<file path="config.mk">
export PLATFORM = ihp-sg13g2
export DESIGN_NAME = sl_tx_scheduler_flat
export DESIGN_NICKNAME = d
export VERILOG_FILES = /design/src/rtl/sl_pkg.sv /design/src/rtl/sl_tx_scheduler_if.sv /design/src/rtl/sl_rr_arbiter.sv /design/src/rtl/sl_tx_scheduler.sv /design/src/flat_wrapper.sv
export SDC_FILE = /design/constraint.sdc
export NUM_CORES = 1
export LEC_CHECK = 0
export BUFFER_PORTS_ARGS = -buffer_cell sg13g2_buf_2
export CORE_UTILIZATION = 52
export DETAILED_ROUTE_END_ITERATION = 12
export PLACE_DENSITY_LB_ADDON = 0.1
export SLEW_MARGIN = 20
export SYNTH_ARGS = -nofsm -noshare
export SYNTH_HDL_FRONTEND = slang
export SYNTH_HIERARCHICAL = 1
export SYNTH_SLANG_ARGS = --single-unit
</file>
<file path="constraint.sdc">
create_clock -name clk -period 2.6 [get_ports clk]
set_input_delay 0.26 -clock clk [delete_from_list [all_inputs] [get_ports clk]]
set_output_delay 0.26 -clock clk [all_outputs]
set_load 0.01 [all_outputs]
</file>
<file path="src/rtl/sl_pkg.sv">
// Shared SL definitions: config field layout, reset config, frequency codes
// and the transmit scheduler state encoding.
package sl_pkg;

    localparam int unsigned CFG_W = 10;
    localparam int unsigned BQL   = 0;
    localparam int unsigned BQH   = 5;
    localparam int unsigned IRQM  = 6;
    localparam int unsigned FQL   = 7;
    localparam int unsigned FQH   = 9;

    // Codes above SL_FQ_4 are forwarded untouched; the transmitter maps them to code 0.
    localparam logic [FQH-FQL:0] SL_FQ_0 = 3'd0;
    localparam logic [FQH-FQL:0] SL_FQ_1 = 3'd1;
    localparam logic [FQH-FQL:0] SL_FQ_2 = 3'd2;
    localparam logic [FQH-FQL:0] SL_FQ_3 = 3'd3;
    localparam logic [FQH-FQL:0] SL_FQ_4 = 3'd4;

    typedef struct packed {
        logic [FQH-FQL:0] freq;
        logic             irq;
        logic [BQH-BQL:0] bits;
    } sl_cfg_t;

    localparam sl_cfg_t SL_CFG_RST = '{freq: SL_FQ_2, irq: 1'b0, bits: 6'd8};

    typedef enum logic [6:0] {
        ST_IDLE       = 7'b0000001,
        ST_GRANT      = 7'b0000010,
        ST_LOAD       = 7'b0000100,
        ST_FIRE       = 7'b0001000,
        ST_WAIT_START = 7'b0010000,
        ST_WAIT_DONE  = 7'b0100000,
        ST_FINISH     = 7'b1000000
    } sched_state_e;

endpackage

</file>
<file path="src/rtl/sl_tx_scheduler_if.sv">
// Requester and transmitter signals of the SL transmit scheduler.
// master = requesters/transmitter side, slave = scheduler.
interface sl_tx_scheduler_if
    import sl_pkg::*;
#(
    parameter int unsigned NREQ = 4,
    parameter int unsigned IDW  = 3
);
    logic [NREQ-1:0]       req;
    logic [32*NREQ-1:0]    req_data;
    logic [CFG_W*NREQ-1:0] req_cfg;
    logic [NREQ-1:0]       ack;
    logic [NREQ-1:0]       err;
    logic [IDW-1:0]        grant_id;
    logic                  busy;
    logic [31:0]           tx_data;
    logic                  tx_send;
    logic [CFG_W-1:0]      tx_cfg;
    logic                  tx_cfg_we;
    logic [CFG_W-1:0]      tx_cfg_rd;
    logic                  tx_busy;

    modport master (
        output req, req_data, req_cfg, tx_cfg_rd, tx_busy,
        input  ack, err, grant_id, busy, tx_data, tx_send, tx_cfg, tx_cfg_we
    );

    modport slave (
        input  req, req_data, req_cfg, tx_cfg_rd, tx_busy,
        output ack, err, grant_id, busy, tx_data, tx_send, tx_cfg, tx_cfg_we
    );
endinterface

</file>
<file path="src/rtl/sl_rr_arbiter.sv">
// Combinational rotating priority encoder: first set bit of req at or above
// ptr, wrapping NREQ-1 -> 0. ptr must be below NREQ.
module sl_rr_arbiter #(
    parameter int unsigned NREQ = 4,
    parameter int unsigned IDW  = 3
) (
    input  logic [NREQ-1:0] req,
    input  logic [IDW-1:0]  ptr,
    output logic [IDW-1:0]  idx,
    output logic            valid
);
    localparam int unsigned SW = IDW + 1;

    logic [NREQ-1:0] rot;
    logic [SW-1:0]   sum;

    always_comb begin
        rot   = NREQ'({req, req} >> ptr);
        valid = 1'b0;
        idx   = '0;
        sum   = '0;
        for (int unsigned k = 0; k < NREQ; k++) begin
            if (!valid && rot[k]) begin
                valid = 1'b1;
                sum   = {1'b0, ptr} + SW'(k);
                if (sum >= SW'(NREQ)) begin
                    sum = sum - SW'(NREQ);
                end
                idx = sum[IDW-1:0];
            end
        end
    end
endmodule

</file>
<file path="src/rtl/sl_tx_scheduler.sv">
// Shares one SL transmitter among NREQ requesters: arbitrate, load config,
// send, and report ack/err per requester. SL_TX_SCHED_FIXED_PRIO_EN selects fixed priority.
module sl_tx_scheduler
    import sl_pkg::*;
#(
    parameter int unsigned NREQ      = 4,
    parameter int unsigned START_TMO = 8,
    parameter int unsigned IDW       = 3
) (
    input  logic                clk,
    input  logic                rst_n,
    sl_tx_scheduler_if.slave    bus
);
    localparam int unsigned NSLOT = 1 << IDW;
    localparam int unsigned CW    = (START_TMO > 1) ? $clog2(START_TMO) : 1;
    localparam logic [IDW-1:0] LAST_ID = IDW'(NREQ - 1);
    localparam logic [CW-1:0]  TMO_END = CW'(START_TMO - 1);

    sched_state_e    state_q, state_d;
    logic [IDW-1:0]  grant_q, grant_d;
    logic [IDW-1:0]  ptr_q, ptr_d, ptr_adv;
    logic [IDW-1:0]  win_idx;
    logic            win_valid;
    logic [31:0]     data_q, data_d;
    sl_cfg_t         cfg_q, cfg_d;
    logic            busy_q, busy_d;
    logic            send_q, send_d;
    logic            we_q, we_d;
    logic [NREQ-1:0] ack_q, ack_d, err_q, err_d;
    logic [NREQ-1:0] grant_oh;
    logic [CW-1:0]   cnt_q, cnt_d;

    logic [31:0]     data_slot [NSLOT];
    sl_cfg_t         cfg_slot  [NSLOT];

    // Unpack requester slices; slots past NREQ keep the index width exact.
    for (genvar i = 0; i < NSLOT; i++) begin : g_slot
        if (i < NREQ) begin : g_used
            assign data_slot[i] = bus.req_data[32*i +: 32];
            assign cfg_slot[i]  = sl_cfg_t'(bus.req_cfg[CFG_W*i +: CFG_W]);
        end else begin : g_pad
            assign data_slot[i] = '0;
            assign cfg_slot[i]  = '0;
        end
    end

    sl_rr_arbiter #(.NREQ(NREQ), .IDW(IDW)) u_arb (
        .req   (bus.req),
        .ptr   (ptr_q),
        .idx   (win_idx),
        .valid (win_valid)
    );

    assign grant_oh = {{(NREQ-1){1'b0}}, 1'b1} << grant_q;

`ifdef SL_TX_SCHED_FIXED_PRIO_EN
    assign ptr_adv = '0;
`else
    assign ptr_adv = (grant_q == LAST_ID) ? '0 : grant_q + IDW'(1);
`endif

    always_ff @(posedge clk or negedge rst_n) begin
        if (!rst_n) begin
            state_q <= ST_IDLE;
            grant_q <= '0;
            ptr_q   <= '0;
            data_q  <= '0;
            cfg_q   <= SL_CFG_RST;
            busy_q  <= 1'b0;
            send_q  <= 1'b0;
            we_q    <= 1'b0;
            ack_q   <= '0;
            err_q   <= '0;
            cnt_q   <= '0;
        end else begin
            state_q <= state_d;
            grant_q <= grant_d;
            ptr_q   <= ptr_d;
            data_q  <= data_d;
            cfg_q   <= cfg_d;
            busy_q  <= busy_d;
            send_q  <= send_d;
            we_q    <= we_d;
            ack_q   <= ack_d;
            err_q   <= err_d;
            cnt_q   <= cnt_d;
        end
    end

    // Outputs are registered Moore-style: each *_d is the value for the state being entered.
    always_comb begin
        state_d = state_q;
        grant_d = grant_q;
        ptr_d   = ptr_q;
        data_d  = data_q;
        cfg_d   = cfg_q;
        busy_d  = busy_q;
        send_d  = 1'b0;
        we_d    = 1'b0;
        ack_d   = '0;
        err_d   = '0;
        cnt_d   = cnt_q;
        unique case (state_q)
            ST_IDLE: begin
                if (win_valid && !bus.tx_busy) begin
                    state_d = ST_GRANT;
                    grant_d = win_idx;
                    data_d  = data_slot[win_idx];
                    cfg_d   = cfg_slot[win_idx];
                    busy_d  = 1'b1;
                end
            end
            ST_GRANT: begin
                if (!(|bus.req)) begin
                    state_d = ST_IDLE;
                    busy_d  = 1'b0;
                end else begin
                    state_d = ST_LOAD;
                    we_d    = (cfg_q != bus.tx_cfg_rd);
                end
            end
            ST_LOAD: begin
                state_d = ST_FIRE;
                send_d  = 1'b1;
                cnt_d   = '0;
            end
            ST_FIRE: begin
                state_d = ST_WAIT_START;
            end
            ST_WAIT_START: begin
                if (bus.tx_busy) begin
                    state_d = ST_WAIT_DONE;
                end else if (cnt_q == TMO_END) begin
                    state_d = ST_FINISH;
                    err_d   = grant_oh;
                    busy_d  = 1'b0;
                    ptr_d   = ptr_adv;
                end else begin
                    cnt_d = cnt_q + CW'(1);
                end
            end
            ST_WAIT_DONE: begin
                if (!bus.tx_busy) begin
                    state_d = ST_FINISH;
                    ack_d   = grant_oh;
                    busy_d  = 1'b0;
                    ptr_d   = ptr_adv;
                end
            end
            ST_FINISH: begin
                state_d = ST_IDLE;
            end
            default: begin
                state_d = ST_IDLE;
                busy_d  = 1'b0;
            end
        endcase
    end

    assign bus.ack       = ack_q;
    assign bus.err       = err_q;
    assign bus.grant_id  = grant_q;
    assign bus.busy      = busy_q;
    assign bus.tx_data   = data_q;
    assign bus.tx_send   = send_q;
    assign bus.tx_cfg    = cfg_q;
    assign bus.tx_cfg_we = we_q;
endmodule

</file>
<file path="src/flat_wrapper.sv">
// flat-port wrapper written by rule: the top's interface ports become plain ports
module sl_tx_scheduler_flat import sl_pkg::*;
#(
    parameter int unsigned NREQ      = 4,
    parameter int unsigned START_TMO = 8,
    parameter int unsigned IDW       = 3
)
  (clk, rst_n, bus_req, bus_req_data, bus_req_cfg, bus_tx_cfg_rd, bus_tx_busy, bus_ack, bus_err, bus_grant_id, bus_busy, bus_tx_data, bus_tx_send, bus_tx_cfg, bus_tx_cfg_we);
  sl_tx_scheduler_if #(.NREQ(NREQ), .IDW(IDW)) bus_i ();
  input  logic clk;
  input  logic rst_n;
  input wire logic [$bits(bus_i.req)-1:0] bus_req;
  input wire logic [$bits(bus_i.req_data)-1:0] bus_req_data;
  input wire logic [$bits(bus_i.req_cfg)-1:0] bus_req_cfg;
  input wire logic [$bits(bus_i.tx_cfg_rd)-1:0] bus_tx_cfg_rd;
  input wire logic [$bits(bus_i.tx_busy)-1:0] bus_tx_busy;
  output wire logic [$bits(bus_i.ack)-1:0] bus_ack;
  output wire logic [$bits(bus_i.err)-1:0] bus_err;
  output wire logic [$bits(bus_i.grant_id)-1:0] bus_grant_id;
  output wire logic [$bits(bus_i.busy)-1:0] bus_busy;
  output wire logic [$bits(bus_i.tx_data)-1:0] bus_tx_data;
  output wire logic [$bits(bus_i.tx_send)-1:0] bus_tx_send;
  output wire logic [$bits(bus_i.tx_cfg)-1:0] bus_tx_cfg;
  output wire logic [$bits(bus_i.tx_cfg_we)-1:0] bus_tx_cfg_we;
  assign bus_i.req = bus_req;
  assign bus_i.req_data = bus_req_data;
  assign bus_i.req_cfg = bus_req_cfg;
  assign bus_i.tx_cfg_rd = bus_tx_cfg_rd;
  assign bus_i.tx_busy = bus_tx_busy;
  assign bus_ack = bus_i.ack;
  assign bus_err = bus_i.err;
  assign bus_grant_id = bus_i.grant_id;
  assign bus_busy = bus_i.busy;
  assign bus_tx_data = bus_i.tx_data;
  assign bus_tx_send = bus_i.tx_send;
  assign bus_tx_cfg = bus_i.tx_cfg;
  assign bus_tx_cfg_we = bus_i.tx_cfg_we;
  sl_tx_scheduler #(.NREQ(NREQ), .START_TMO(START_TMO), .IDW(IDW)) u_core (.clk(clk), .rst_n(rst_n), .bus(bus_i));
endmodule
</file>
==> results of run 1 <==
## sequential cells by signal (all words and copies together), names as in the netlist
register	count
u_core/bus.ack	4
u_core/bus.busy	1
u_core/bus.err	4
u_core/bus.grant_id	3
u_core/bus.tx_cfg	10
u_core/bus.tx_cfg_we	1
u_core/bus.tx_data	32
u_core/bus.tx_send	1
u_core/cnt_q	3
u_core/ptr_q	3
u_core/state_q	7
## synthesized netlist by cell type (all sizes together), types with 3 or more instances
cell type	n
nor2b	9
and2	6
nor2	15
nand4	5
nand2b	42
nand2	54
xnor2	5
inv	18
buf	33
nor4	6
a22oi	4
nor3	10
a21oi	7
mux2	8
dfrbpq	69
nand3	6
xor2	8
nand3b	3
o21ai	48
a221oi	3
mux4	42
## cell families (layout without fill, tap and decap cells)
family / Yosys count / in the layout / share of synthesized area (%)
simple gates: 163 / 163 / 18.3
other cells: 1 / 1 / 0.0926
buf+inv: 51 / 329 / 6.07
compound gates: 63 / 63 / 7.71
mux: 50 / 50 / 22.3
xor+xnor: 13 / 13 / 2.41
flops: 69 / 69 / 43.1
## final timing paths
kind                                              from                endpoint  slack, ns  cells past startpoint
worst min-delay path                       bus_tx_busy       u_core/state_q[5]       0.13                      2
worst max register to register         u_core/ptr_q[0]    u_core/bus.tx_cfg[0]       0.58                     11
min in group asynchronous                        rst_n    u_core/bus.tx_cfg_we       0.14                      1
worst max-delay path                   u_core/ptr_q[0]    u_core/bus.tx_cfg[0]       0.58                     11
max in group asynchronous                        rst_n       u_core/bus.ack[0]       1.75                      4
worst min register to register  u_core/bus.tx_data[28]  u_core/bus.tx_data[28]       0.28                      2
## area by class of cell
cell class | instances | area (µm²) | area share (%)
sequential | 69 | 3380 | 32.4
clock buffer | 17 | 392 | 3.76
timing repair buffer | 283 | 2520 | 24.2
tie | 1 | 7.26 | 0.0696
inverter | 18 | 98.0 | 0.939
multi-input combinational | 289 | 3970 | 38.1
clock inverter | 11 | 59.9 | 0.574
## critical path, cell delays in order, from the launching register on
cell	delay, ns
dfrbpq_1	0.26
buf_1	0.17
inv_1	0.07
a221oi_1	0.18
nand3_1	0.15
a221oi_1	0.22
buf_8	0.14
buf_1	0.14
buf_1	0.25
mux4_1	0.16
nand2b_1	0.07
o21ai_1	0.09
## power groups by stage
stage | clock network [mW] | registers, mW | logic, mW
floorplan | 0 | 2.10 | 0.659
global placement | 0 | 2.07 | 1.13
detailed placement | 0 | 2.08 | 1.16
CTS | 0.779 | 2.07 | 1.16
global route | 0.829 | 2.10 | 1.26
finish | 0.771 | 2.06 | 1.15
## layer usage
layer	GRT usage, %	up-vias	wire length, µm
Metal1	-	2102	-
Metal2	27.1	1800	11000
Metal3	15.8	121	8210
Metal4	0.699	2	757
Metal5	0	-	1
## metrics by stage
stage	cell area [µm²]	utilization, %	worst slack [ns]
final	10400	70.5	0.583
after detailed placement	9980	67.4	0.495
after global placement	9980	67.4	0.602
after CTS	10400	70.5	0.592
after floorplan	7840	-	0.882
after global routing	10400	70.5	0.404
==> qor.txt, run 1 <==
Buffers on Ports = 240
post-CTS setup-driven buffer insertion count = 0
number of endpoints with negative hold slack in the final report = 0
total detailed-routing wirelength = 19900 µm
sequential group share of total power = 51.8%
die width = 158 µm
fraction of final layout cells with drive strength greater than 1 = 39.4%
pwr dens = 382 nW/µm²
effective utilization at floorplan = 52.9%
CTS Buffer Depth = 2
proportion of netlist area held by the largest area contributor = 43.1%
Die Ht = 158 µm
Unique masters post-synth = 36
flip-flop and latch count after synthesis = 69
Worst Max-Slew Pin Slew = 0.282 ns
Post-layout nets = 864
number of DRC markers in iteration 0 = 213
Final ANT Viol Nets = 0
fraction of power spent switching nets = 25.2%
number of max-fanout violations in the final report = 1
RSZ-0062 raised after global routing = false
most frequent standard cell in the layout excluding fill and tap cells = buf_2
vias post-DR = 4025
portion of the clock cycle consumed by the worst path in the final layout = 77.6%
mean post-synth cell area = 19.1 µm²
violations in the final reports = max-fanout violations
Critical Path AT = 2.22 ns
type of element launching the critical path = register
final setup violation count = 0
clock tree from TritonCTS = built
tap cell count = 0
Top FF cell, synth = dfrbpq_1
global route overflow = 0
number of placed instances with taps included = 660
clock root buffer = buf_4
fraction of power consumed by the clock network = 19.4%
Final Instance Count excl. Fillers = 688
Avg WL per Cell = 29.0 µm
peak ir drop on the vdd network = 6.65 mV
Logic pwr share = 28.9%
synthesized area = 7840 µm²
Filler Cell Count = 704
CP Class = register to register
Slew Limit Headroom = 88.7%
Vias per Instance = 5.85
overall power of the completed layout = 3.98 mW
depth of the CTS H-tree = 4
leakage power of the design = 346 nW
detailed placement HPWL = 16800 µm
vias in the first global route = 4174
worst hold slack = 0.132 ns
sequential element share of the synthesized area = 43.1%
clock period minus worst slack = 2.02 ns
cells after synthesis = 410
cell accounting for the most synthesized area = dfrbpq_1
clock slew seen by the registers of the worst setup and hold paths = 0.03 ns
PostCTS Resize Cnt = 0
largest net degree at the start of global routing = 44
maximum frequency from static timing analysis = 496 MHz
number of nets in the synthesized netlist = 595
Synthesis Warnings = 5
cts hold-fix bufs = 0
pins over their slew limit = 0
worst clock skew = 0.00246 ns
final weighted congestion in routability-driven placement = 0.620
Max FO, Critical Path = 8
initial antenna violation count = 0
number of antenna repair diodes = 0
Hold WC Path Type = primary input to register
total I/O pin count = 241
first-pass GRT wire length = 29200 µm
number of max-cap violations = 0
top cells by area in the synthesized netlist = dfrbpq_1, mux4_1, o21ai_1
clock latency on the worst-skew pair = 0.33 ns
required time of the worst setup path = 2.80 ns
synthesis-to-layout area growth = 33.1%
most frequent cells in the layout = buf_2, dfrbpq_1, nand2_1
number of rows created at floorplan = 32
final setup TNS = 0 ns
Sinks on Clock Net = 69
status = finished, violations left
sw power = 1.01 mW
design internal power = 2.98 mW
area of the core = 14800 µm²
element type at the critical path end = register
DR DRC count = 0
Die Area = 24900 µm²
total global routing track utilization = 10.6%
Detailed Routing Iterations Pass 1 = 4
CTS Buf Count = 17
(Power assumes the default switching activity.)
==> run 2, diff against run 1 <==
ABC_AREA = 1   (was default)
CORE_UTILIZATION = 45   (was 52)
clock period = 1.7 ns   (was 2.6 ns; I/O delays follow)
==> run 2 against run 1 <==
Effect of this change: the run still ends with max-fanout violations unresolved; worst hold slack got worse by 0.067 ns; synthesized cell count grew 64%; global-route usage rose by 0.33 points; register-to-register slack worse by 0.56 ns; critical path depth grew 4; clock power rose by 56%; non-clock buffer count up 50; routed wire length increased by 22%; fmax increased by 21%; clock skew grew 0.0027 ns; area after synthesis rose by 6.6%; critical endpoint is now u_core/bus.tx_cfg[1]; largest power group is now combinational cells; highest routed layer is now Metal4.
==> qor.txt, run 2 <==
type of element launching the critical path = register (unchanged)
Vias per Instance = 5.48 (was 5.85)
cts hold-fix bufs = 0 (unchanged)
number of antenna repair diodes = 0 (unchanged)
Worst Max-Slew Pin Slew = 0.269 ns (was 0.282 ns)
pwr dens = 692 nW/µm² (was 382 nW/µm²)
crit path cell chain = inv_8, nor2_2, nor3_1, nor2_1, nand3_1, nor2_2, nor2_2, nor2b_2, buf_8, buf_8, buf_8, o21ai_1, a21oi_1, o21ai_1, o21ai_1 (was buf_1, inv_1, a221oi_1, nand3_1, a221oi_1, buf_8, buf_1, buf_1, mux4_1, nand2b_1, o21ai_1)
Buffers on Ports = 240 (unchanged)
top-count cell post-synth = inv_1 (was dfrbpq_1)
total I/O pin count = 241 (unchanged)
area of the core = 18000 µm² (was 14800 µm²)
flip-flop and latch count after synthesis = 69 (unchanged)
depth of the CTS H-tree = 4 (unchanged)
synthesis-to-layout area growth = 40.2% (was 33.1%)
fraction of final layout cells with drive strength greater than 1 = 33.4% (was 39.4%)
max incr delay on CP = 0.25 ns (was 0.26 ns)
clock root buffer = buf_4 (unchanged)
CTS Buf Count = 17 (unchanged)
mean post-synth cell area = 12.4 µm² (was 19.1 µm²)
worst hold slack = 0.0646 ns (was 0.132 ns)
top cell types by occurrence after synthesis = inv_1, o21ai_1, a21oi_1 (was dfrbpq_1, nand2_1, o21ai_1)
number of max-cap violations = 0 (unchanged)
number of flip-flops in the largest register = 32 (unchanged)
wire length on Metal2 = 13300 µm (was 11000 µm)
most frequent standard cell in the layout excluding fill and tap cells = buf_2 (unchanged)
detailed placement HPWL = 20200 µm (was 16800 µm)
standard cell with the maximum stage delay on the critical path = dfrbpq_2 (was dfrbpq_1)
post-synthesis compound-gate area fraction = 26.9% (was 7.71%)
top cells by area in the synthesized netlist = dfrbpq_1, o21ai_1, inv_1 (was dfrbpq_1, mux4_1, o21ai_1)
die width = 171 µm (was 158 µm)
violations in the final reports = max-fanout violations (unchanged)
simple-gate share of the synthesized area = 15.9% (was 18.3%)
pins over their slew limit = 0 (unchanged)
Unique masters post-synth = 29 (was 36)
largest net degree at the start of global routing = 17 (was 44)
leakage power of the design = 467 nW (was 346 nW)
mux cell area share after synthesis = 0% (was 22.3%)
number of max-fanout violations in the final report = 1 (unchanged)
vias post-DR = 5439 (was 4025)
clock period minus worst slack = 1.67 ns (was 2.02 ns)
Top FF cell, synth = dfrbpq_1 (unchanged)
worst clock skew = 0.00519 ns (was 0.00246 ns)
total global routing track utilization = 10.9% (was 10.6%)
Hold WC Path Type = primary input to register (unchanged)
required time of the worst setup path = 1.90 ns (was 2.80 ns)
vias in the first global route = 5498 (was 4174)
Slew Limit Headroom = 89.3% (was 88.7%)
initial antenna violation count = 0 (unchanged)
status = finished, violations left (unchanged)
number of nets in the synthesized netlist = 856 (was 595)
synthesized-area fraction occupied by xor and xnor cells = 0.869% (was 2.41%)
cell accounting for the most synthesized area = dfrbpq_1 (unchanged)
cell area after layout = 11700 µm² (was 10400 µm²)
standard cell area after detailed placement = 10900 µm² (was 9980 µm²)
clock slew seen by the registers of the worst setup and hold paths = 0.03 ns (about the same)
Final ANT Viol Nets = 0 (unchanged)
sequential element share of the synthesized area = 40.5% (was 43.1%)
number of rows created at floorplan = 35 (was 32)
tap cell count = 0 (unchanged)
CTS Buffer Depth = 2 (unchanged)
final setup violation count = 0 (unchanged)
proportion of netlist area held by the largest area contributor = 40.5% (was 43.1%)
total detailed-routing wirelength = 24200 µm (was 19900 µm)
portion of the clock cycle consumed by the worst path in the final layout = 98.5% (was 77.6%)
Sinks on Clock Net = 69 (unchanged)
clock tree from TritonCTS = built (unchanged)
RSZ-0062 raised after global routing = true (was false)
Critical Path AT = 1.87 ns (was 2.22 ns)
overall power of the completed layout = 8.10 mW (was 3.98 mW)
clock latency on the worst-skew pair = 0.33 ns (about the same)
Synthesis Warnings = 5 (unchanged)
Detailed Routing Iterations Pass 1 = 5 (was 4)
effective utilization at floorplan = 46.5% (was 52.9%)
final cell utilization of the core = 65.1% (was 70.5%)
final setup TNS = 0 ns (unchanged)
most frequent cells in the layout = buf_2, inv_1, o21ai_1 (was buf_2, dfrbpq_1, nand2_1)
maximum frequency from static timing analysis = 597 MHz (was 496 MHz)
Die Area = 29300 µm² (was 24900 µm²)
Routed Metal4 length = 873 µm (was 757 µm)
first-pass GRT wire length = 36200 µm (was 29200 µm)
Avg WL per Cell = 24.4 µm (was 29.0 µm)
number of endpoints with negative hold slack in the final report = 0 (unchanged)
CP Class = register to register (unchanged)
element type at the critical path end = register (unchanged)
Post-layout nets = 1169 (was 864)
peak ir drop on the vdd network = 6.62 mV (was 6.65 mV)
cells after synthesis = 671 (was 410)
Die Ht = 171 µm (was 158 µm)
Metal3 layer wire length in the routed design = 10000 µm (was 8210 µm)
global route overflow = 0 (unchanged)
largest family of logic cells by synthesized area = compound AO/OA/AOI/OAI gates (was multiplexers)
Max FO, Critical Path = 8 (unchanged)
DR DRC count = 0 (unchanged)
synthesized area = 8350 µm² (was 7840 µm²)
final weighted congestion in routability-driven placement = 0.619 (was 0.620)
number of DRC markers in iteration 0 = 278 (was 213)
## run 2: worst paths after layout
kind	startpoint	end	slack [ns]	depth (start not counted)
max in group asynchronous	rst_n	u_core/bus.tx_data[18]	1.08	3
min reg2reg	u_core/bus.busy	u_core/bus.busy	0.29	2
max	u_core/ptr_q[0]	u_core/bus.tx_cfg[1]	0.03	15
min in group asynchronous	rst_n	u_core/bus.tx_data[2]	0.09	1
max reg2reg	u_core/ptr_q[0]	u_core/bus.tx_cfg[1]	0.03	15
min	bus_tx_busy	u_core/state_q[5]	0.06	3
## run 2: timing repair
action                                  in CTS  in global routing
setup buffers                                1                  8
gates resized for setup                      4                 50
endpoints found under the setup margin      18                 41
pin swaps                                    0                 25
## run 2: final cells by class
type                       instances  area, µm²
fill                             992       6270
multi-input combinational        407       3690
sequential                        69       3380
timing repair buffer             333       3310
inverter                         155        865
clock buffer                      17        392
clock inverter                    11       59.9
tie                                1       7.26
## run 2: routing by layer
layer	vias up	GRT usage (%)	part of all wire [%]
Metal2	2415	28.4	55
Metal5	-	0	0
Metal3	176	16.5	41
Metal1	2848	-	-
Metal4	0	0	3.6
## run 2: through the flow
step / worst slack, ns / std cells
2_1_floorplan: 0.180 / 671
3_3_place_gp: 0.0449 / 955
3_5_place_dp: -0.0911 / 956
4_1_cts: 0.0520 / 985
5_1_grt: -0.0600 / 993
6_report: 0.0260 / 993
## run 2: power by group
part	total [mW]	internal (mW)	switching, mW
sequential	3.05	2.84	0.206
clock	1.20	0.728	0.477
combinational	3.84	1.77	2.07
## run 2: critical path, delay by kind of cell (launching register included)
family / cells / cell delay (ns)
buffers and inverters: 4 / 0.34
AND/OR/NAND/NOR: 7 / 0.65
flip-flops: 1 / 0.25
AO/OA/AOI/OAI: 4 / 0.32
## run 2: cell families after synthesis
group	after synthesis
other	1
and+or+nand+nor	156
xor gates and xnor gates	5
AOI/OAI and AO/OA	246
DFF	69
buffers and inverters	194
==> run 3, diff against run 2 <==
clock period = 1.43 ns   (was 1.7 ns; I/O delays follow)
==> run 3 against run 2 <==
Effect of this change: setup slack got worse by 0.23 ns; die area unchanged; critical path type unchanged; highest routed layer unchanged; the flow finishes with violations (max-fanout violations, negative setup slack); clock skew is 0.0015 ns lower; critical endpoint is now u_core/bus.tx_data[4]; worst hold slack gained 0.00091 ns; largest cell class is now buffers.
==> qor.txt, run 3 (same netlist as run 2, synthesis figures left out) <==
number of max-cap violations = 0 (unchanged)
die width = 171 µm (unchanged)
CTS Buf Count = 17 (unchanged)
status = finished, violations left (unchanged)
number of antenna repair diodes = 0 (unchanged)
clock tree from TritonCTS = built (unchanged)
synthesis-to-layout area growth = 54.4% (was 40.2%)
setup ws final = -0.200 ns (was 0.0260 ns)
Final ANT Viol Nets = 0 (unchanged)
peak ir drop on the vdd network = 22.3 mV (was 6.62 mV)
RSZ-0062 raised after global routing = true (unchanged)
number of DRC markers in iteration 0 = 391 (was 278)
Critical Path AT = 1.83 ns (was 1.87 ns)
element type at the critical path end = register (unchanged)
total I/O pin count = 241 (unchanged)
Die Ht = 171 µm (unchanged)
pins over their slew limit = 0 (unchanged)
total global routing track utilization = 11.4% (was 10.9%)
overall power of the completed layout = 11.2 mW (was 8.10 mW)
clock period minus worst slack = 1.63 ns (was 1.67 ns)
final setup violation count = 42 (was 0)
CTS Buffer Depth = 2 (unchanged)
Metal3 layer wire length in the routed design = 10400 µm (was 10000 µm)
Filler Cell Count = 872 (was 992)
Buffers on Ports = 240 (unchanged)
first-pass GRT wire length = 37500 µm (was 36200 µm)
fraction of final layout cells with drive strength greater than 1 = 39.7% (was 33.4%)
Avg WL per Cell = 25.4 µm (was 24.4 µm)
clock latency on the worst-skew pair = 0.33 ns (about the same)
cell area after layout = 12900 µm² (was 11700 µm²)
Max FO, Critical Path = 8 (unchanged)
most frequent standard cell in the layout excluding fill and tap cells = buf_2 (unchanged)
total detailed-routing wirelength = 26000 µm (was 24200 µm)
most frequent cells in the layout = buf_2, inv_1, o21ai_1 (unchanged)
area of the core = 18000 µm² (unchanged)
initial antenna violation count = 0 (unchanged)
Hold WC Path Type = primary input to register (unchanged)
vias post-DR = 5783 (was 5439)
clock root buffer = buf_4 (unchanged)
CP Class = register to register (unchanged)
vias in the first global route = 5755 (was 5498)
worst hold slack = 0.0655 ns (was 0.0646 ns)
worst slack, placed = -0.191 ns (was -0.0911 ns)
Post-layout nets = 1202 (was 1169)
clock slew seen by the registers of the worst setup and hold paths = 0.03 ns (about the same)
number of max-fanout violations in the final report = 1 (unchanged)
tap cell count = 0 (unchanged)
standard cell area after detailed placement = 11300 µm² (was 10900 µm²)
effective utilization at floorplan = 46.5% (unchanged)
Slew Limit Headroom = 89.1% (was 89.3%)
violations in the final reports = max-fanout violations, negative setup slack (was max-fanout violations)
Die Area = 29300 µm² (unchanged)
DR DRC count = 0 (unchanged)
Routed Metal4 length = 1280 µm (was 873 µm)
required time of the worst setup path = 1.63 ns (was 1.90 ns)
worst clock skew = 0.00370 ns (was 0.00519 ns)
number of rows created at floorplan = 35 (unchanged)
pwr dens = 867 nW/µm² (was 692 nW/µm²)
Sinks on Clock Net = 69 (unchanged)
wire length on Metal2 = 14300 µm (was 13300 µm)
global route overflow = 0 (unchanged)
detailed placement HPWL = 20800 µm (was 20200 µm)
type of element launching the critical path = register (unchanged)
number of placed instances with taps included = 979 (was 956)
Final Instance Count excl. Fillers = 1026 (was 993)
depth of the CTS H-tree = 4 (unchanged)
Detailed Routing Iterations Pass 1 = 4 (was 5)
Vias per Instance = 5.64 (was 5.48)
maximum frequency from static timing analysis = 614 MHz (was 597 MHz)
portion of the clock cycle consumed by the worst path in the final layout = 114% (was 98.5%)
largest net degree at the start of global routing = 17 (unchanged)
leakage power of the design = 431 nW (was 467 nW)
final cell utilization of the core = 71.7% (was 65.1%)
number of endpoints with negative hold slack in the final report = 0 (unchanged)
final weighted congestion in routability-driven placement = 0.628 (was 0.619)
number of flip-flops in the largest register = 32 (unchanged)
Worst Max-Slew Pin Slew = 0.273 ns (was 0.269 ns)
final setup TNS = -7.26 ns (was 0 ns)
-- run 3: changes by cell type in the layout (fill, tap and decap cells not counted), moves of 3 or more --
| cell | delta |
|---|---|
| nand2_1 | -7 |
| a21oi_2 | +30 |
| buf_2 | +3 |
| buf_16 | +9 |
| buf_8 | +25 |
| nand2_2 | +7 |
| buf_4 | -3 |
| a21oi_1 | -30 |
-- run 3: per-layer routing --
| metal | global-route usage [%] | part of all wire [%] |
|---|---|---|
| Metal5 | 0 | 0 |
| Metal2 | 29.5 | 55 |
| Metal3 | 17.0 | 40 |
| Metal4 | 0.419 | 4.9 |
-- run 3: report_power, final --
| group | internal, mW | switching [mW] | total [mW] |
|---|---|---|---|
| Clock | 0.865 | 0.571 | 1.44 |
| Sequential | 3.38 | 0.234 | 3.61 |
| Combinational | 3.22 | 2.90 | 6.13 |
-- run 3: final cells by class --
| class | count | area [µm²] | share of cell area (%) |
|---|---|---|---|
| timing repair buffer | 366 | 4280 | 33.2 |
| tie | 1 | 7.26 | 0.0563 |
| multi-input combinational | 407 | 3900 | 30.2 |
| inverter | 155 | 871 | 6.75 |
| sequential | 69 | 3380 | 26.2 |
| clock buffer | 17 | 392 | 3.04 |
| clock inverter | 11 | 59.9 | 0.464 |
-- run 3: worst max-delay path: stages, from the launching register on --
cell,delay (ns)
dfrbpq_2,0.25
nand3_1,0.16
nand3_1,0.08
nand2_2,0.07
nand3_1,0.08
buf_1,0.08
nand2b_1,0.08
nand2_2,0.06
nand2b_2,0.14
nor2_2,0.14
buf_8,0.13
buf_16,0.08
nand3_1,0.09
o21ai_1,0.05
-- run 3: path summary, 6_finish.rpt --
path                            depth (start not counted)                    from  slack [ns]                     end
worst min register to register                          2  u_core/bus.tx_data[24]        0.30  u_core/bus.tx_data[24]
max in group asynchronous                               3                   rst_n        0.90       u_core/state_q[3]
min in group asynchronous                               2                   rst_n        0.18    u_core/bus.tx_cfg[5]
worst max register to register                         13         u_core/ptr_q[0]       -0.20   u_core/bus.tx_data[4]
worst max-delay path                                   13         u_core/ptr_q[0]       -0.20   u_core/bus.tx_data[4]
worst min-delay path                                    3             bus_tx_busy        0.07       u_core/state_q[5]
-- run 3: what timing repair did --
action / 4_1_cts / 5_1_grt
hold buffers: 0 / 0
gates resized for setup: 31 / 98
pin swaps: 24 / 48
setup buffers: 8 / 13
endpoints found under the setup margin: 43 / 47
